The PDK used here is IHP SG13G2 with a modified .lib file: the timing, capacitance and power values were changed, while the .lef, .gds and wire RC files are unchanged. All results below are for the modified .lib, and differ from what the original PDK gives.

## config.mk

```make
export PLATFORM = ihp-sg13g2
export DESIGN_NAME = uart_rx
export DESIGN_NICKNAME = d
export VERILOG_FILES = /design/src/rtl/uart_pkg.sv /design/src/rtl/uart_sync2.sv /design/src/rtl/uart_rx.sv
export SDC_FILE = /design/constraint.sdc
export NUM_CORES = 1
export LEC_CHECK = 0
export BUFFER_PORTS_ARGS = -buffer_cell sg13g2_buf_4
export CORE_UTILIZATION = 40
export CTS_CLUSTER_DIAMETER = 80
export DETAILED_ROUTE_END_ITERATION = 7
export HOLD_SLACK_MARGIN = 0.1
export LIB_FILES = /design/modified/sg13g2_stdcell_typ_1p20V_25C.lib
export PLACE_DENSITY = 0.72
export SYNTH_ARGS = -nofsm -noshare
export SYNTH_HDL_FRONTEND = slang
export SYNTH_HIERARCHICAL = 1
export SYNTH_SLANG_ARGS = --single-unit
```

## constraint.sdc

```tcl
create_clock -name clk -period 2.1 [get_ports clk]
set_clock_uncertainty 0.2 [all_clocks]
set_input_delay 0.21 -clock clk [delete_from_list [all_inputs] [get_ports clk]]
set_output_delay 0.21 -clock clk [all_outputs]
set_load 0.01 [all_outputs]
```

## src/rtl/uart_pkg.sv

```systemverilog
// uart_pkg: definitions shared by the UART receiver and transmitter.
//   rx_state_e    - receiver FSM states
//   DBITS_*       - data_bit_num encodings (00=5 .. 11=8 data bits)
//   PARITY_*      - parity_type encodings
//   STOP_*        - stop_bit_num encodings
//   data_bits()   - converts a data_bit_num code into a bit count (5..8)
package uart_pkg;

  typedef enum logic [2:0] {
    RX_IDLE   = 3'd0,
    RX_START  = 3'd1,
    RX_DATA   = 3'd2,
    RX_PARITY = 3'd3,
    RX_STOP   = 3'd4
  } rx_state_e;

  localparam logic [1:0] DBITS_5 = 2'b00;
  localparam logic [1:0] DBITS_6 = 2'b01;
  localparam logic [1:0] DBITS_7 = 2'b10;
  localparam logic [1:0] DBITS_8 = 2'b11;

  localparam logic PARITY_EVEN = 1'b0;
  localparam logic PARITY_ODD  = 1'b1;

  localparam logic STOP_1 = 1'b0;
  localparam logic STOP_2 = 1'b1;

  // Number of data bits carried by a frame for a given data_bit_num code.
  function automatic logic [3:0] data_bits(input logic [1:0] code);
    return 4'd5 + {2'b00, code};
  endfunction

endpackage

```

## src/rtl/uart_sync2.sv

```systemverilog
// uart_sync2: two-flop synchronizer for an asynchronous single-bit input.
//   clk   - system clock
//   rst   - synchronous, active-high reset (loads RESET_VAL into both flops)
//   d_i   - asynchronous input
//   q_o   - synchronized output, two clk cycles behind d_i
module uart_sync2 #(
  parameter logic RESET_VAL = 1'b1
) (
  input  logic clk,
  input  logic rst,
  input  logic d_i,
  output logic q_o
);

  logic meta_q;
  logic sync_q;

  // Both stages reset to the line's idle level so a reset never looks like
  // an edge on the synchronized side.
  always_ff @(posedge clk) begin
    if (rst) begin
      meta_q <= RESET_VAL;
      sync_q <= RESET_VAL;
    end else begin
      meta_q <= d_i;
      sync_q <= meta_q;
    end
  end

  assign q_o = sync_q;

endmodule

```

## src/rtl/uart_rx.sv

```systemverilog
// uart_rx: oversampling UART receiver with configurable frame format.
//   clk, rst          - system clock, synchronous active-high reset
//   rx                - asynchronous serial line (idle high)
//   rx_tick           - one-clk pulse, OVERSAMPLE pulses per bit period
//   data_bit_num_i    - 00=5, 01=6, 10=7, 11=8 data bits
//   parity_en_i       - parity bit present
//   parity_type_i     - 0 = even, 1 = odd
//   stop_bit_num_i    - 0 = one stop bit, 1 = two stop bits
//   rx_read_i         - register block has consumed rx_data_o
//   rx_data_o         - last received word, zero-extended to DATA_W
//   rx_done_o         - one-clk pulse when a new word is delivered
//   parity_err_o      - parity mismatch on the last frame
//   frame_err_o       - a stop bit sampled low on the last frame
//   overrun_err_o     - sticky: a frame completed while the previous was unread
//   rts_n             - 0 = ready to receive, 1 = holding unread data
module uart_rx
  import uart_pkg::*;
#(
  parameter int OVERSAMPLE = 16,
  parameter int DATA_W     = 32
) (
  input  logic              clk,
  input  logic              rst,
  input  logic              rx,
  input  logic              rx_tick,
  input  logic [1:0]        data_bit_num_i,
  input  logic              parity_en_i,
  input  logic              parity_type_i,
  input  logic              stop_bit_num_i,
  input  logic              rx_read_i,
  output logic [DATA_W-1:0] rx_data_o,
  output logic              rx_done_o,
  output logic              parity_err_o,
  output logic              frame_err_o,
  output logic              overrun_err_o,
  output logic              rts_n
);

  localparam int TW = $clog2(OVERSAMPLE);
  localparam logic [TW-1:0] HALF_M1 = TW'(OVERSAMPLE / 2 - 1);
  localparam logic [TW-1:0] FULL_M1 = TW'(OVERSAMPLE - 1);

  logic rx_s;

  uart_sync2 #(.RESET_VAL(1'b1)) u_sync (
    .clk (clk),
    .rst (rst),
    .d_i (rx),
    .q_o (rx_s)
  );

  rx_state_e     state_q, state_d;
  logic [TW-1:0] tcnt_q, tcnt_d;
  logic [2:0]    bcnt_q, bcnt_d;
  logic [7:0]    shreg_q, shreg_d;
  logic          par_q, par_d;
  logic          perr_q, perr_d;
  logic          ferr_q, ferr_d;
  logic [2:0]    last_bit_q, last_bit_d;
  logic          pen_q, pen_d;
  logic          ptype_q, ptype_d;
  logic          stop2_q, stop2_d;
  logic [7:0]    data_q, data_d;
  logic          done_q, done_d;
  logic          perr_out_q, perr_out_d;
  logic          ferr_out_q, ferr_out_d;
  logic          ovr_q, ovr_d;
  logic          rts_q, rts_d;
  logic          complete;
  logic          mid_bit;

  assign mid_bit = rx_tick && (tcnt_q == FULL_M1);

  // Frame FSM plus the delivery/handshake logic. The config inputs are
  // captured when the start edge is seen so that reconfiguring mid-frame
  // only affects the next frame. Data bits are stored by index rather than
  // shifted, which leaves them LSB-aligned for any width from 5 to 8.
  always_comb begin
    state_d    = state_q;
    tcnt_d     = tcnt_q;
    bcnt_d     = bcnt_q;
    shreg_d    = shreg_q;
    par_d      = par_q;
    perr_d     = perr_q;
    ferr_d     = ferr_q;
    last_bit_d = last_bit_q;
    pen_d      = pen_q;
    ptype_d    = ptype_q;
    stop2_d    = stop2_q;
    data_d     = data_q;
    done_d     = 1'b0;
    perr_out_d = perr_out_q;
    ferr_out_d = ferr_out_q;
    ovr_d      = ovr_q;
    rts_d      = rts_q;
    complete   = 1'b0;

    case (state_q)
      RX_IDLE: begin
        if (rx_tick && !rx_s) begin
          state_d    = RX_START;
          tcnt_d     = '0;
          bcnt_d     = '0;
          shreg_d    = '0;
          par_d      = 1'b0;
          perr_d     = 1'b0;
          ferr_d     = 1'b0;
          last_bit_d = 3'(data_bits(data_bit_num_i) - 4'd1);
          pen_d      = parity_en_i;
          ptype_d    = parity_type_i;
          stop2_d    = stop_bit_num_i;
        end
      end
      RX_START: begin
        if (rx_tick) begin
          if (tcnt_q == HALF_M1) begin
            tcnt_d  = '0;
            bcnt_d  = '0;
            state_d = rx_s ? RX_IDLE : RX_DATA;
          end else begin
            tcnt_d = tcnt_q + 1'b1;
          end
        end
      end
      RX_DATA: begin
        if (mid_bit) begin
          tcnt_d          = '0;
          shreg_d[bcnt_q] = rx_s;
          par_d           = par_q ^ rx_s;
          if (bcnt_q == last_bit_q) begin
            bcnt_d  = '0;
            state_d = pen_q ? RX_PARITY : RX_STOP;
          end else begin
            bcnt_d = bcnt_q + 3'd1;
          end
        end else if (rx_tick) begin
          tcnt_d = tcnt_q + 1'b1;
        end
      end
      RX_PARITY: begin
        if (mid_bit) begin
          tcnt_d  = '0;
          bcnt_d  = '0;
          perr_d  = (par_q ^ rx_s) != ptype_q;
          state_d = RX_STOP;
        end else if (rx_tick) begin
          tcnt_d = tcnt_q + 1'b1;
        end
      end
      RX_STOP: begin
        if (mid_bit) begin
          tcnt_d = '0;
          if (!rx_s) begin
            ferr_d = 1'b1;
          end
          // Leave right after the last stop sample so a following start
          // bit is never missed.
          if (bcnt_q[0] == stop2_q) begin
            bcnt_d   = '0;
            state_d  = RX_IDLE;
            complete = 1'b1;
          end else begin
            bcnt_d = bcnt_q + 3'd1;
          end
        end else if (rx_tick) begin
          tcnt_d = tcnt_q + 1'b1;
        end
      end
      default: begin
        state_d = RX_IDLE;
      end
    endcase

    // A completing frame takes priority over a read in the same cycle, so
    // the fresh word is never reported as consumed.
    if (complete) begin
      data_d     = shreg_q;
      done_d     = 1'b1;
      perr_out_d = perr_q;
      ferr_out_d = ferr_q | ~rx_s;
      rts_d      = 1'b1;
      if (rts_q) begin
        ovr_d = 1'b1;
      end
    end else if (rx_read_i && rts_q) begin
      rts_d = 1'b0;
      ovr_d = 1'b0;
    end
  end

  // State registers; reset discards any partial frame.
  always_ff @(posedge clk) begin
    if (rst) begin
      state_q    <= RX_IDLE;
      tcnt_q     <= '0;
      bcnt_q     <= '0;
      shreg_q    <= '0;
      par_q      <= 1'b0;
      perr_q     <= 1'b0;
      ferr_q     <= 1'b0;
      last_bit_q <= '0;
      pen_q      <= 1'b0;
      ptype_q    <= 1'b0;
      stop2_q    <= 1'b0;
      data_q     <= '0;
      done_q     <= 1'b0;
      perr_out_q <= 1'b0;
      ferr_out_q <= 1'b0;
      ovr_q      <= 1'b0;
      rts_q      <= 1'b0;
    end else begin
      state_q    <= state_d;
      tcnt_q     <= tcnt_d;
      bcnt_q     <= bcnt_d;
      shreg_q    <= shreg_d;
      par_q      <= par_d;
      perr_q     <= perr_d;
      ferr_q     <= ferr_d;
      last_bit_q <= last_bit_d;
      pen_q      <= pen_d;
      ptype_q    <= ptype_d;
      stop2_q    <= stop2_d;
      data_q     <= data_d;
      done_q     <= done_d;
      perr_out_q <= perr_out_d;
      ferr_out_q <= ferr_out_d;
      ovr_q      <= ovr_d;
      rts_q      <= rts_d;
    end
  end

  assign rx_data_o     = DATA_W'(data_q);
  assign rx_done_o     = done_q;
  assign parity_err_o  = perr_out_q;
  assign frame_err_o   = ferr_out_q;
  assign overrun_err_o = ovr_q;
  assign rts_n         = rts_q;

endmodule

```

## ihp-sg13g2_excerpts/config.mk

```make
# Some lines of ihp-sg13g2/config.mk
# A value set with ?= is a default, which the design's own settings replace.
export DONT_USE_CELLS += \
sg13g2_lgcp_1 \
sg13g2_sighold \
sg13g2_slgcp_1 \
sg13g2_dfrbp_2
export CORE_MARGIN ?= 17.5
export PLACE_DENSITY ?= 0.65
export MIN_ROUTING_LAYER    ?= Metal2
export MAX_ROUTING_LAYER    ?= Metal5
```

## ihp-sg13g2_excerpts/tech.lef

```lef
# Some lines of ihp-sg13g2/lef/sg13g2_tech.lef
LAYER Metal2
  TYPE ROUTING ;
  DIRECTION VERTICAL ;
  PITCH 0.48 ;
  WIDTH 0.20 ;
END Metal2
LAYER Metal3
  TYPE ROUTING ;
  DIRECTION HORIZONTAL ;
  PITCH 0.42 ;
  WIDTH 0.20 ;
END Metal3
LAYER Metal4
  TYPE ROUTING ;
  DIRECTION VERTICAL ;
  PITCH 0.48 ;
  WIDTH 0.20 ;
END Metal4
LAYER Metal5
  TYPE ROUTING ;
  DIRECTION HORIZONTAL ;
  PITCH 0.42 ;
  WIDTH 0.20 ;
END Metal5
# Some lines of ihp-sg13g2/lef/sg13g2_stdcell.lef
SITE CoreSite
  CLASS CORE ;
  SIZE 0.48 BY 3.78 ;
END CoreSite
```

## ihp-sg13g2_excerpts/setRC.tcl

```tcl
# Some lines of ihp-sg13g2/setRC.tcl
# kohm/um and pF/um, for estimates until the routed wires are extracted.
set_layer_rc -layer Metal2 -resistance 2.53519E-03 -capacitance 1.69121E-04
set_layer_rc -layer Metal3 -resistance 1.54329E-03 -capacitance 1.82832E-04
set_layer_rc -layer Metal4 -resistance 6.31424E-04 -capacitance 1.66454E-04
set_layer_rc -layer Metal5 -resistance 6.84051E-04 -capacitance 8.57431E-05
set_wire_rc -signal -resistance 2.07259E-03 -capacitance 1.73072E-04
set_wire_rc -clock -resistance 2.48603E-03 -capacitance 1.44812E-04
```

## ihp-sg13g2_excerpts/modified/cells.lib

```liberty
/* Modified .lib (not the original IHP SG13G2 values) */
/* An excerpt, not the whole library; the values are the modified ones that the flow read. Cells:
   for some kinds of gate, the type with the most instances after synthesis (run 1). Some cells of
   the worst setup path after synthesis (run 1) are included. Some of that path's arcs have their
   delay table, with only the index points near the path's slews and loads. The other tables are
   samples, cut to their first index points. Other cells, attributes and tables are omitted. */
/* /design/modified/sg13g2_stdcell_typ_1p20V_25C.lib (modified) */
library (sg13g2_stdcell_typ_1p20V_25C) {
  delay_model : table_lookup;
  capacitive_load_unit (1,pf);
  leakage_power_unit : "1pW";
  time_unit : "1ns";
  voltage_unit : "1V";
  nom_voltage : 1.2;
  power_lut_template (POWER_7x7ds1) {
    variable_1 : input_transition_time;
    variable_2 : total_output_net_capacitance;
  }
  lu_table_template (TIMING_DELAY_7x7ds1) {
    variable_1 : input_net_transition;
    variable_2 : total_output_net_capacitance;
  }
  power_lut_template (passive_POWER_7x1ds1) {
    variable_1 : input_transition_time;
  }
  cell (sg13g2_a21oi_1) {
    area : 9.072;
    cell_leakage_power : 162.557;
    pin (Y) {
      direction : "output";
      function : "!((A1*A2)+B1)";
      timing () {
        related_pin : "A2";
        timing_sense : negative_unate;
        timing_type : combinational;
        cell_rise (TIMING_DELAY_7x7ds1) {
          index_1 ("0.0186, 0.0966");
          index_2 ("0.001, 0.0234");
          values ( \
            "0.0587917, 0.199503", \
            "0.0889432, 0.235012" \
          );
        }
      }
      internal_power () {
        related_pin : "B1";
        rise_power (POWER_7x7ds1) {
          index_1 ("0.0186, 0.0966, 0.174");
          index_2 ("0.001, 0.0234, 0.039");
          values ( \
            "0.00174178, 0.0020893, 0.00205724", \
            "0.00169561, 0.00189601, 0.00193331", \
            "0.00181521, 0.00183655, 0.00188277" \
          );
        }
      }
    }
    pin (A1) {
      direction : "input";
      capacitance : 0.00434004;
    }
    pin (A2) {
      direction : "input";
      capacitance : 0.00439127;
    }
    pin (B1) {
      direction : "input";
      capacitance : 0.00414474;
    }
  }
  cell (sg13g2_and3_1) {
    area : 12.7008;
    cell_leakage_power : 131.996;
    pin (X) {
      direction : "output";
      function : "(A*B*C)";
    }
    pin (A) {
      direction : "input";
      capacitance : 0.00273858;
    }
    pin (B) {
      direction : "input";
      capacitance : 0.00271556;
    }
    pin (C) {
      direction : "input";
      capacitance : 0.00272428;
    }
  }
  cell (sg13g2_and4_2) {
    area : 16.3296;
    pin (X) {
      direction : "output";
      function : "(A*B*C*D)";
      timing () {
        related_pin : "A";
        timing_sense : positive_unate;
        timing_type : combinational;
        cell_rise (TIMING_DELAY_7x7ds1) {
          index_1 ("0.0186, 0.0966, 0.174");
          index_2 ("0.001, 0.0468");
          values ( \
            "0.186374, 0.316728", \
            "0.228236, 0.358876", \
            "0.2653, 0.396942" \
          );
        }
      }
    }
    pin (A) {
      direction : "input";
      capacitance : 0.00256356;
    }
    pin (B) {
      direction : "input";
      capacitance : 0.00269199;
    }
    pin (C) {
      direction : "input";
      capacitance : 0.00268962;
    }
    pin (D) {
      direction : "input";
      capacitance : 0.00269687;
    }
  }
  cell (sg13g2_buf_1) {
    area : 7.2576;
    cell_leakage_power : 100.388;
    pin (X) {
      direction : "output";
      function : "A";
    }
    pin (A) {
      direction : "input";
      capacitance : 0.00285187;
    }
  }
  cell (sg13g2_buf_4) {
    area : 14.5152;
    pin (X) {
      direction : "output";
      function : "A";
      timing () {
        related_pin : "A";
        timing_sense : positive_unate;
        timing_type : combinational;
        cell_rise (TIMING_DELAY_7x7ds1) {
          index_1 ("0.0186, 0.0966, 0.174");
          index_2 ("0.001, 0.0936");
          values ( \
            "0.119049, 0.246073", \
            "0.189104, 0.318115", \
            "0.238676, 0.371841" \
          );
        }
      }
    }
    pin (A) {
      direction : "input";
      capacitance : 0.00466471;
    }
  }
  cell (sg13g2_dfrbpq_1) {
    area : 48.9888;
    cell_leakage_power : 398.202;
    pin (Q) {
      direction : "output";
      function : "IQ";
      timing () {
        related_pin : "CLK";
        timing_sense : non_unate;
        timing_type : rising_edge;
        cell_rise (TIMING_DELAY_7x7ds1) {
          index_1 ("0.0186, 0.0966");
          index_2 ("0.0234, 0.039, 0.0648");
          values ( \
            "0.347843, 0.415849, 0.528685", \
            "0.407732, 0.47592, 0.588194" \
          );
        }
      }
    }
    pin (CLK) {
      direction : "input";
      capacitance : 0.00274198;
      internal_power () {
        rise_power (passive_POWER_7x1ds1) {
          index_1 ("0.0186, 0.0966, 0.174");
          values ( \
            "0.00751182, 0.00724914, 0.00726709" \
          );
        }
      }
    }
    pin (D) {
      direction : "input";
      capacitance : 0.00140542;
    }
    pin (RESET_B) {
      direction : "input";
      capacitance : 0.00503579;
    }
    ff (IQ,IQN) {
      clear : "RESET_B'";
      clocked_on : "CLK";
      next_state : "D";
    }
  }
  cell (sg13g2_inv_1) {
    area : 5.4432;
    cell_leakage_power : 76.2339;
    pin (Y) {
      direction : "output";
      function : "!(A)";
      timing () {
        related_pin : "A";
        timing_sense : negative_unate;
        timing_type : combinational;
        cell_rise (TIMING_DELAY_7x7ds1) {
          index_1 ("0.0186, 0.0966");
          index_2 ("0.001, 0.0234");
          values ( \
            "0.0269398, 0.111215", \
            "0.0521818, 0.166866" \
          );
        }
      }
    }
    pin (A) {
      direction : "input";
      capacitance : 0.0026954;
    }
  }
  cell (sg13g2_mux2_1) {
    area : 18.144;
    cell_leakage_power : 226.632;
    pin (X) {
      direction : "output";
      function : "(!S*A0)+(S*A1)";
      timing () {
        related_pin : "A0";
        timing_sense : positive_unate;
        timing_type : combinational;
        cell_rise (TIMING_DELAY_7x7ds1) {
          index_1 ("0.0186, 0.0966");
          index_2 ("0.001, 0.0234");
          values ( \
            "0.0917597, 0.173782", \
            "0.133007, 0.215416" \
          );
        }
      }
    }
    pin (A0) {
      direction : "input";
      capacitance : 0.00289177;
    }
    pin (A1) {
      direction : "input";
      capacitance : 0.00299999;
    }
    pin (S) {
      direction : "input";
      capacitance : 0.00525232;
    }
  }
  cell (sg13g2_nand2_1) {
    area : 7.2576;
    cell_leakage_power : 128.368;
    pin (Y) {
      direction : "output";
      function : "!(A*B)";
      internal_power () {
        related_pin : "B";
        rise_power (POWER_7x7ds1) {
          index_1 ("0.0186, 0.0966");
          index_2 ("0.001, 0.0234");
          values ( \
            "0.00191815, 0.00206323", \
            "0.00176814, 0.00192937" \
          );
        }
      }
    }
    pin (A) {
      direction : "input";
      capacitance : 0.00320338;
    }
    pin (B) {
      direction : "input";
      capacitance : 0.00330571;
    }
  }
  cell (sg13g2_nand3_1) {
    area : 9.072;
    pin (Y) {
      direction : "output";
      function : "!(A*B*C)";
      timing () {
        related_pin : "C";
        timing_sense : negative_unate;
        timing_type : combinational;
        cell_fall (TIMING_DELAY_7x7ds1) {
          index_1 ("0.0186, 0.0966");
          index_2 ("0.001, 0.0234, 0.039");
          values ( \
            "0.0691528, 0.232941, 0.345386", \
            "0.1003, 0.270753, 0.383801" \
          );
        }
      }
    }
    pin (A) {
      direction : "input";
      capacitance : 0.00319654;
    }
    pin (B) {
      direction : "input";
      capacitance : 0.00334053;
    }
    pin (C) {
      direction : "input";
      capacitance : 0.00330688;
    }
  }
  cell (sg13g2_nor2_1) {
    area : 7.2576;
    cell_leakage_power : 101.167;
    pin (Y) {
      direction : "output";
      function : "!(A+B)";
      timing () {
        related_pin : "A";
        timing_sense : negative_unate;
        timing_type : combinational;
        cell_rise (TIMING_DELAY_7x7ds1) {
          index_1 ("0.0186, 0.0966, 0.174");
          index_2 ("0.001, 0.0234, 0.039");
          values ( \
            "0.0385921, 0.159084, 0.24168", \
            "0.0603618, 0.187717, 0.270591", \
            "0.0721906, 0.2127, 0.296632" \
          );
        }
      }
    }
    pin (A) {
      direction : "input";
      capacitance : 0.0040137;
    }
    pin (B) {
      direction : "input";
      capacitance : 0.00385316;
    }
  }
  cell (sg13g2_o21ai_1) {
    area : 9.072;
    cell_leakage_power : 119.042;
    pin (Y) {
      direction : "output";
      function : "!((A1+A2)*B1)";
      timing () {
        related_pin : "A1";
        timing_sense : negative_unate;
        timing_type : combinational;
        cell_rise (TIMING_DELAY_7x7ds1) {
          index_1 ("0.0186, 0.0966, 0.174");
          index_2 ("0.001, 0.0234, 0.039");
          values ( \
            "0.078873, 0.26388, 0.390561", \
            "0.112511, 0.302118, 0.429133", \
            "0.134383, 0.334843, 0.462323" \
          );
        }
      }
    }
    pin (A1) {
      direction : "input";
      capacitance : 0.0032704;
    }
    pin (A2) {
      direction : "input";
      capacitance : 0.00324038;
    }
    pin (B1) {
      direction : "input";
      capacitance : 0.00311334;
    }
  }
  cell (sg13g2_or2_1) {
    area : 9.072;
    cell_leakage_power : 113.746;
    pin (X) {
      direction : "output";
      function : "(A+B)";
      timing () {
        related_pin : "A";
        timing_sense : positive_unate;
        timing_type : combinational;
        cell_rise (TIMING_DELAY_7x7ds1) {
          index_1 ("0.0186, 0.0966, 0.174");
          index_2 ("0.001, 0.0234, 0.039");
          values ( \
            "0.0845501, 0.183511, 0.248661", \
            "0.140296, 0.240042, 0.305271", \
            "0.176245, 0.277296, 0.342464" \
          );
        }
      }
    }
    pin (A) {
      direction : "input";
      capacitance : 0.00330813;
    }
    pin (B) {
      direction : "input";
      capacitance : 0.00307814;
    }
  }
  cell (sg13g2_tiehi) {
    area : 7.2576;
    cell_leakage_power : 82.4539;
    pin (L_HI) {
      direction : "output";
      function : "1";
    }
  }
  cell (sg13g2_xor2_1) {
    area : 14.5152;
    cell_leakage_power : 142.309;
    pin (X) {
      direction : "output";
      function : "(A^B)";
      timing () {
        related_pin : "A";
        timing_sense : non_unate;
        timing_type : combinational;
        cell_rise (TIMING_DELAY_7x7ds1) {
          index_1 ("0.0186, 0.0966, 0.174");
          index_2 ("0.001, 0.0234, 0.039");
          values ( \
            "0.0845657, 0.27456, 0.404688", \
            "0.125769, 0.322224, 0.452775", \
            "0.150984, 0.362347, 0.493991" \
          );
        }
      }
    }
    pin (A) {
      direction : "input";
      capacitance : 0.0074114;
    }
    pin (B) {
      direction : "input";
      capacitance : 0.00662494;
    }
  }
}
```

(results with the modified .lib)
Cells and area after synthesis (run 1), for the excerpt's cell types
{ "synth_cells_by_type": {"columns": ["cell_type", "n", "area_um2"], "rows": [
  ["nand2_1", 43, 312.1],
  ["dfrbpq_1", 42, 2057.5],
  ["a21oi_1", 37, 335.7],
  ["buf_1", 30, 217.7],
  ["nor2_1", 25, 181.4],
  ["o21ai_1", 18, 163.3],
  ["nand3_1", 7, 63.5],
  ["xor2_1", 6, 87.1],
  ["or2_1", 6, 54.4],
  ["inv_1", 6, 32.7],
  ["mux2_1", 5, 90.7],
  ["buf_4", 3, 43.5],
  ["and3_1", 3, 38.1],
  ["tiehi", 2, 14.5],
  ["and4_2", 1, 16.3],
  ["types not in the excerpt (20)", 65, 743.8],
  ["total", 299, 4452.4]
]} }

Slew, load and delay along the worst setup path after synthesis (run 1)
Ideal clock, no wire load.
{ "synth_launch": {"path_type": "register -> register", "launch_clock_arrival_ns": 0.0000} }
{ "synth_arcs": {"columns": ["cell_type", "arc", "edge_in_out", "input_transition_ns", "fanout", "output_load_pF", "arc_delay_ns"], "rows": [
  ["dfrbpq_1", "CLK->Q", "rise->rise", 0.0000, 7, 0.0242, 0.3373],
  ["and4_2", "A->X", "rise->rise", 0.1672, 4, 0.0145, 0.3010],
  ["and2_1", "B->X", "rise->rise", 0.0877, 1, 0.0049, 0.1444],
  ["buf_4", "A->X", "rise->rise", 0.0504, 6, 0.0198, 0.1736],
  ["and3_2", "B->X", "rise->rise", 0.0641, 1, 0.0110, 0.2089],
  ["buf_8", "A->X", "rise->rise", 0.0710, 7, 0.0271, 0.1539],
  ["nand3_1", "C->Y", "rise->fall", 0.0492, 1, 0.0043, 0.1061],
  ["a21oi_1", "A2->Y", "fall->rise", 0.0864, 1, 0.0014, 0.0876]
]} }
{ "synth_capture": {"t_arrival_ns": 1.5127, "required_ns": 1.6888, "setup_slack_ns": 0.1761} }

(results with the modified .lib)
==> reports/metrics.yaml, run 1 <==
hpwl_um: 6141
dr.pass1.iters: 4
cts_buffers: 9
routabilityCongestion: 0.5102
diodes: 0
drv_fanout: 0
worst_setup_path_end_kind: "flop"
routed_via_density: 5.339
cap_violations: 0
ant_nets: 0
grt_pass1_wl_um: 12690
port_buffers: 22
synthToLayoutAreaGrowth_pct: 22.13
rsz0062_at_grt: "no"
synth_area_leaders: "dfrbpq_1, a21oi_1, nand2_1"
die_h_um: 140.5
drv_slew: 0
finalNetCount: 404
design.die.area_um2: 19740
cts_setup_buffers: 0
fin_crit_sh_pct: 94.03
synth_area_leader_cell: "dfrbpq_1"
clock_latency_ps: 450
ys_ff_latch: 42
synth_top_cell_area_share_pct: 46.21
synthCells: 299
power_density_nw_per_um2: 222.1
grt_max_degree: 9
design_area_um2: 5438
layout-drive-gt1-share_pct: 12.56
setup_viol: 0
syn_area_per_cell_um2: 14.89
yosysSeqAreaShare_pct: 46.21
netlist_area_um2: 4453
multiInputGateArea_um2: 1965
yosysWarnings: 4
routed_wl_um: 7762
fp-row-count: 27
arrival_ps: 2040
gr-usage-all-layers_pct: 5.649
htreeDepth: 3
crit_fanout: 7
root_buffer: "buf_4"
grt_pass1_vias: 2189
core-area_um2: 10730
seq_area_um2: 2065
yosysMostFrequentCell: "nand2_1"
initialDrtViolationCount: 154
worstMarginPinSlew_ps: 308.5
synthDistinctLibCells: 35
ir_worst_vdd_mv: 2.313
p_leak_nw: 469.1
ios: 47
timing.final.crit_period_ps: 1975
grt-ovfl-total: 0
postLayoutCoreUtil_pct: 50.68
hold_viol: 0
clock_path_buffers: 2
synth_top_flop_cell: "dfrbpq_1"
maxSlewHeadroom_pct: 87.70
required_ps: 2160
min_path_type: "in2reg"
worstSetupPathType: "reg2reg"
fmax_ghz: 0.5064
die_w_um: 140.5
fillers: 649
status: "finished, final reports clean"
path_clk_slew_ps: 90
route.detailed.drc: 0
synth_common_cells: "nand2_1, dfrbpq_1, a21oi_1"
cts.sinks: 42
wire_per_inst_um: 19.50
fin_setup_tns_ps: 0
postPlaceCellArea_um2: 5077
tap_cells: 0
cp-start-kind: "flop"
initial_core_util_pct: 41.50
vias: 2125
antenna_found_initial: 0
cts_tree: "done"
==> where the power goes <==
group	switching, mW	internal [mW]	total [mW]
Sequential	0.00431	0.730	0.734
Combinational	0.0500	0.0329	0.0829
Clock	0.189	0.201	0.391
Total	0.244	0.963	1.21
==> final timing paths <==
check,from,endpoint,slack [ps],cells after the start
min reg2reg,shreg_q[2]$_SDFFE_PP0P_,data_q[2]$_SDFFE_PP0P_,270,2
max,state_q[0]$_SDFFE_PP0P_,state_q[1]$_SDFFE_PP0P_,130,5
max reg2reg,state_q[0]$_SDFFE_PP0P_,state_q[1]$_SDFFE_PP0P_,130,5
min,rx_tick,tcnt_q[0]$_SDFFE_PP0P_,200,4
==> area by class of cell <==
cell class	count	share of cell area (%)
timing repair buffer	62	13.28
sequential	42	37.97
clock buffer	15	3.203
multi-input combinational	207	36.14
tie	66	8.809
inverter	6	0.6006
==> cells by family (layout without fill, tap and decap cells) <==
kind of cell    count (synthesis)  in the layout  share of synthesized area (%)
mux                             6              6                          2.893
simple gates                  132            132                          25.75
flops                          42             42                          46.21
buf+inv                        47             83                          9.210
other cells                     3             66                         0.4890
compound gates                 62             62                          13.16
xor+xnor                        7              7                          2.282
==> what timing repair did <==
action / 4_1_cts / 5_1_grt
resized for setup: 3 / 8
endpoints found under the setup margin: 8 / 27
hold buffers: 10 / 0
hold endpoints to repair: 17 / 0
==> per-stage QoR <==
step | cells | hold slack [ps] | worst slack (ps) | power, mW
5_1_grt | 398 | 205.0 | 4.937 | 1.262
6_report | 398 | 204.7 | 125.4 | 1.208
3_3_place_gp | 373 | 234.8 | 107.2 | 0.8170
4_1_cts | 398 | 185.5 | 26.25 | 1.216
2_1_floorplan | 362 | 157.4 | 176.1 | 0.8055
3_5_place_dp | 373 | 239.2 | 46.38 | 0.8174
==> layout by cell type, fill, tap and decap left out, types with 4 or more instances in the layout <==
master / instances
buf_2: 8
nand3_1: 7
inv_1: 6
nor3_1: 8
tiehi: 42
nand2_1: 43
nand4_1: 7
or2_1: 5
buf_4: 32
xor2_1: 6
mux2_1: 5
buf_1: 27
a21oi_1: 37
dlygate4sd3_1: 10
nand2b_1: 7
nor2_1: 25
dfrbpq_1: 38
o21ai_1: 18
tielo: 24
nor2b_1: 10
dfrbpq_2: 4
==> critical path, stage by stage (launching register included) <==
cell and delay [ps]:
dfrbpq_1 440, or2_2 310, a21oi_1 100, or3_1 270
a22oi_1 210, mux2_1 270
==> layer usage <==
| metal | track usage, % | wire length, um |
|---|---|---|
| Metal3 | 9.195 | 3640 |
| Metal2 | 13.87 | 3953 |
| Metal4 | 0.07077 | 144 |
| Metal5 | 0 | 23 |
==> state kept, by name, indices dropped and copies added (netlist names), 3 cells and up <==
signal      count
data_q          8
shreg_q         8
tcnt_q          4
bcnt_q          3
last_bit_q      3
state_q         3
No activity file was read; power rests on OpenSTA's default activity.
==> inputs of run 2 (changes only) <==
--- a/config.mk
+++ b/config.mk
@@ -6,12 +6,14 @@
 export NUM_CORES = 1
 export LEC_CHECK = 0
 export BUFFER_PORTS_ARGS = -buffer_cell sg13g2_buf_4
+export CELL_PAD_IN_SITES_DETAIL_PLACEMENT = 1
+export CELL_PAD_IN_SITES_GLOBAL_PLACEMENT = 1
 export CORE_UTILIZATION = 40
 export CTS_CLUSTER_DIAMETER = 80
 export DETAILED_ROUTE_END_ITERATION = 7
 export HOLD_SLACK_MARGIN = 0.1
 export LIB_FILES = /design/modified/sg13g2_stdcell_typ_1p20V_25C.lib
-export PLACE_DENSITY = 0.72
+export PLACE_DENSITY = 0.86
 export SYNTH_ARGS = -nofsm -noshare
 export SYNTH_HDL_FRONTEND = slang
 export SYNTH_HIERARCHICAL = 1
(results with the modified .lib)
==> reports/metrics.yaml, run 2 (same netlist as run 1, synthesis figures left out) <==
grt_pass1_wl_um: 14730
finalNetCount: 407
holdPathEnd: "ferr_q$_SDFFE_PP0P_"
hpwl_um: 7024
cts.sinks: 42
hold_viol: 0
drv_fanout: 0
path_cells: "inv_1 > or4_1 > nand4_1 > buf_1 > o21ai_1 > a21o_1"
die_h_um: 140.5
rsz0062_at_grt: "yes"
r2r_start: "state_q[2]$_SDFFE_PP0P_"
ir_worst_vdd_mv: 2.069
cp-start-kind: "flop"
postLayoutCoreUtil_pct: 51.01
wire_per_inst_um: 22.67
core-area_um2: 10730
p_leak_nw: 419.0
hold_depth: 5
reg2reg_depth: 6
worstSetupPathType: "reg2reg"
grt-ovfl-total: 0
clock_path_buffers: 2
tap_cells: 0
worstMarginPinSlew_ps: 355.4
cts_tree: "done"
cap_violations: 0
dr.pass1.iters: 4
hold_start: "rx_tick"
fmax_ghz: 0.4948
fin_ws_ps: 79.01
fp-row-count: 27
required_ps: 2190
drv_slew: 0
crit_buf_inv: 2
port_buffers: 22
layout-drive-gt1-share_pct: 11.72
routabilityCongestion: 0.4956
gr-usage-all-layers_pct: 6.612
grt_max_degree: 9
vias: 2181
worst_setup_path_end_kind: "flop"
worst_r2r_endpoint: "bcnt_q[2]$_SDFFE_PP0P_"
ant_nets: 0
routed_wl_um: 9091
max_stage_delay_ps: 410
initialDrtViolationCount: 136
wl_metal3_um: 4027
antenna_found_initial: 0
min_path_type: "in2reg"
root_buffer: "buf_4"
status: "finished, final reports clean"
most-common-layout-cells: "nand2_1, tiehi, dfrbpq_1"
design_area_um2: 5472
synthToLayoutAreaGrowth_pct: 22.90
design.die.area_um2: 19740
cts_buffers: 9
post-place-ws_ps: -52.61
wirelength_metal2_um: 4969
fin_crit_sh_pct: 96.24
setup_viol: 0
crit_fanout: 7
rrSetupSlack_ps: 80
clock_latency_ps: 450
path_clk_slew_ps: 90
initial_core_util_pct: 41.50
arrival_ps: 2110
die_w_um: 140.5
postPlaceCellArea_um2: 5100
diodes: 0
timing.final.crit_period_ps: 2021
path_delay_family: "simple AND/OR/NAND/NOR gates"
slowest_stage: "dfrbpq_1"
final_cells: 401
ios: 47
htreeDepth: 3
final_common_cell: "nand2_1"
power_density_nw_per_um2: 223.6
place_inst: 374
top_regs: "data_q (8), shreg_q (8), tcnt_q (4)"
grt_pass1_vias: 2311
dr_wl_metal4_um: 94
routed_via_density: 5.439
route.detailed.drc: 0
maxSlewHeadroom_pct: 85.83
==> run 2: routing by layer <==
| metal | global-route usage (%) | part of all wire [%] |
|---|---|---|
| Metal5 | 0 | 0 |
| Metal4 | 0 | 1.0 |
| Metal3 | 10.08 | 44 |
| Metal2 | 17.22 | 55 |
==> run 2: metrics by stage <==
step | power (mW) | TNS (ps) | hold WS, ps
after floorplan | 0.8055 | 0 | 157.4
after global routing | 1.279 | -99.21 | 190.2
after global placement | 0.8172 | 0 | 231.1
final | 1.224 | 0 | 187.9
after detailed placement | 0.8198 | -52.61 | 240.7
after CTS | 1.228 | 0 | 153.2
==> run 2: worst reg2reg max path, stage delays in order (launching register included) <==
cell      delay (ps)
dfrbpq_1         410
inv_1            250
or4_1            270
nand4_1          300
buf_1            240
o21ai_1           70
a21o_1           140
==> run 2: final cells by class <==
cell class | instances | area, um^2
tie | 66 | 479.0
fill | 763 | 5256
multi-input combinational | 207 | 1965
sequential | 42 | 2061
inverter | 6 | 32.66
clock buffer | 15 | 174.2
timing repair buffer | 65 | 760.2
==> run 2: repair_timing <==
action                     in CTS  in global routing
setup endpoints to repair       1                 22
setup buffers                   0                  3
gates resized for setup         1                  7
pin swaps                       0                  4
hold endpoints to repair       16                  0
hold buffers                    9                  0
==> run 2: worst max-delay path by stage <==
stage	from	to	slack (ps)	cells after the start
finish	state_q[2]$_SDFFE_PP0P_	bcnt_q[2]$_SDFFE_PP0P_	80	6
global route	state_q[2]$_SDFFE_PP0P_	bcnt_q[2]$_SDFFE_PP0P_	-40	6
CTS	state_q[1]$_SDFFE_PP0P_	tcnt_q[3]$_SDFFE_PP0P_	40	5
global placement	rx_tick	bcnt_q[1]$_SDFFE_PP0P_	20	7
detailed placement	rx_tick	bcnt_q[1]$_SDFFE_PP0P_	-50	7
floorplan	tcnt_q[0]$_SDFFE_PP0P_	shreg_q[6]$_SDFFE_PP0P_	180	7
==> run 2: power breakdown <==
group | internal, mW | switching, mW | total (mW)
clock network | 0.201 | 0.202 | 0.404
registers | 0.729 | 0.00384 | 0.733
logic | 0.0330 | 0.0544 | 0.0874
==> inputs of run 3 (changes only) <==
==> constraint.sdc (replaced) <==
create_clock -name clk -period 2.5 [get_ports clk]
set_clock_uncertainty 0.2 [all_clocks]
set_input_delay 0.25 -clock clk [delete_from_list [all_inputs] [get_ports clk]]
set_output_delay 0.25 -clock clk [all_outputs]
set_load 0.01 [all_outputs]
(results with the modified .lib)
==> reports/metrics.yaml, run 3 (same netlist as run 1, synthesis figures left out) <==
status: "finished, final reports clean"
wl_metal3_um: 3887
grt_max_degree: 9
grt-ovfl-total: 0
initialDrtViolationCount: 138
root_buffer: "buf_4"
core-area_um2: 10730
drv_slew: 0
crit_fanout: 7
final_common_cell: "nand2_1"
wirelength_metal2_um: 4740
drv_fanout: 0
design_area_um2: 5360
required_ps: 2540
cp-start-kind: "primary input"
slowest_stage: "dlygate4sd3_1"
cap_violations: 0
cts_buffers: 9
postLayoutCoreUtil_pct: 49.96
postPlaceCellArea_um2: 5022
power_density_nw_per_um2: 189.6
fp-row-count: 27
most-common-layout-cells: "nand2_1, dfrbpq_1, tiehi"
grt_pass1_vias: 2346
p_leak_nw: 425.9
dr.pass1.iters: 4
top_regs: "data_q (8), shreg_q (8), tcnt_q (4)"
cts_setup_buffers: 0
timing.final.crit_period_ps: 2380
layout-drive-gt1-share_pct: 9.719
routed_via_density: 5.448
path_clk_slew_ps: 80
port_buffers: 22
routed_wl_um: 8692
worst_setup_path_end_kind: "flop"
min_path_type: "reg2reg"
maxSlewHeadroom_pct: 85.55
arrival_ps: 2420
clock_path_buffers: 2
design.die.area_um2: 19740
hpwl_um: 6747
worstSetupPathType: "in2reg"
clock_latency_ps: 440
initial_core_util_pct: 41.50
htreeDepth: 3
grt_pass1_wl_um: 14540
ios: 47
tap_cells: 0
fillers: 781
finalPower_mw: 1.016
diodes: 0
fin_setup_tns_ps: 0
route.detailed.drc: 0
ant_nets: 0
hold_viol: 0
max_stage_delay_ps: 600
ir_worst_vdd_mv: 1.485
cts_resized: 0
die_w_um: 140.5
cts.sinks: 42
cts_tree: "done"
antenna_found_initial: 0
multiInputGateArea_um2: 1963
worstMarginPinSlew_ps: 362.4
synthToLayoutAreaGrowth_pct: 20.37
wire_per_inst_um: 22.23
die_h_um: 140.5
seq_area_um2: 2058
gr-usage-all-layers_pct: 6.504
finalNetCount: 397
routabilityCongestion: 0.4899
vias: 2130
fmax_ghz: 0.4202
dr_wl_metal4_um: 64
rrSetupSlack_ps: 220
setup_viol: 0
fin_crit_sh_pct: 95.20
path_cells: "dlygate4sd3_1 > buf_4 > and4_2 > and2_1 > and3_1 > buf_2 > nand2_1 > a21oi_1"
rsz0062_at_grt: "no"
run 3: stage by stage:
| step | hold WS, ps | instances | setup WS [ps] |
|---|---|---|---|
| 2_1_floorplan | 197.4 | 362 | 576.1 |
| 3_3_place_gp | 239.5 | 366 | 280.0 |
| 3_5_place_dp | 244.0 | 366 | 303.1 |
| 4_1_cts | 282.2 | 391 | 116.8 |
| 5_1_grt | 307.8 | 391 | 21.41 |
| 6_report | 278.9 | 391 | 120.0 |
run 3: layout make-up:
class / instances / share of cell area (%)
sequential: 42 / 38.39
multi-input combinational: 207 / 36.63
timing repair buffer: 55 / 12.19
tie: 66 / 8.937
clock buffer: 15 / 3.250
inverter: 6 / 0.6093
run 3: path summary, 6_finish.rpt:
| path | start | end | cells after the start |
|---|---|---|---|
| max | rx_tick | data_q[3]$_SDFFE_PP0P_ | 8 |
| min | shreg_q[1]$_SDFFE_PP0P_ | data_q[1]$_SDFFE_PP0P_ | 2 |
| max reg2reg | state_q[1]$_SDFFE_PP0P_ | shreg_q[0]$_SDFFE_PP0P_ | 7 |
| min reg2reg | shreg_q[1]$_SDFFE_PP0P_ | data_q[1]$_SDFFE_PP0P_ | 2 |
run 3: critical path: cells and delay by family:
| kind | cells | cell delay, ps |
|---|---|---|
| compound gates | 1 | 80 |
| buf+inv | 3 | 1100 |
| simple gates | 4 | 1010 |
run 3: what timing repair did:
item,4_1_cts,5_1_grt
endpoints found under the setup margin,0,0
hold buffers,10,0
hold endpoints to repair,14,0
run 3: layer usage:
| metal | share of wire [%] | track usage [%] |
|---|---|---|
| Metal2 | 55 | 16.49 |
| Metal3 | 45 | 10.26 |
| Metal4 | 0.74 | 0 |
| Metal5 | 0 | 0 |
run 3: power breakdown:
group | switching (mW) | total, mW | internal (mW)
Combinational | 0.0437 | 0.0704 | 0.0267
Clock | 0.160 | 0.329 | 0.169
Sequential | 0.00392 | 0.616 | 0.612
Total | 0.208 | 1.02 | 0.808
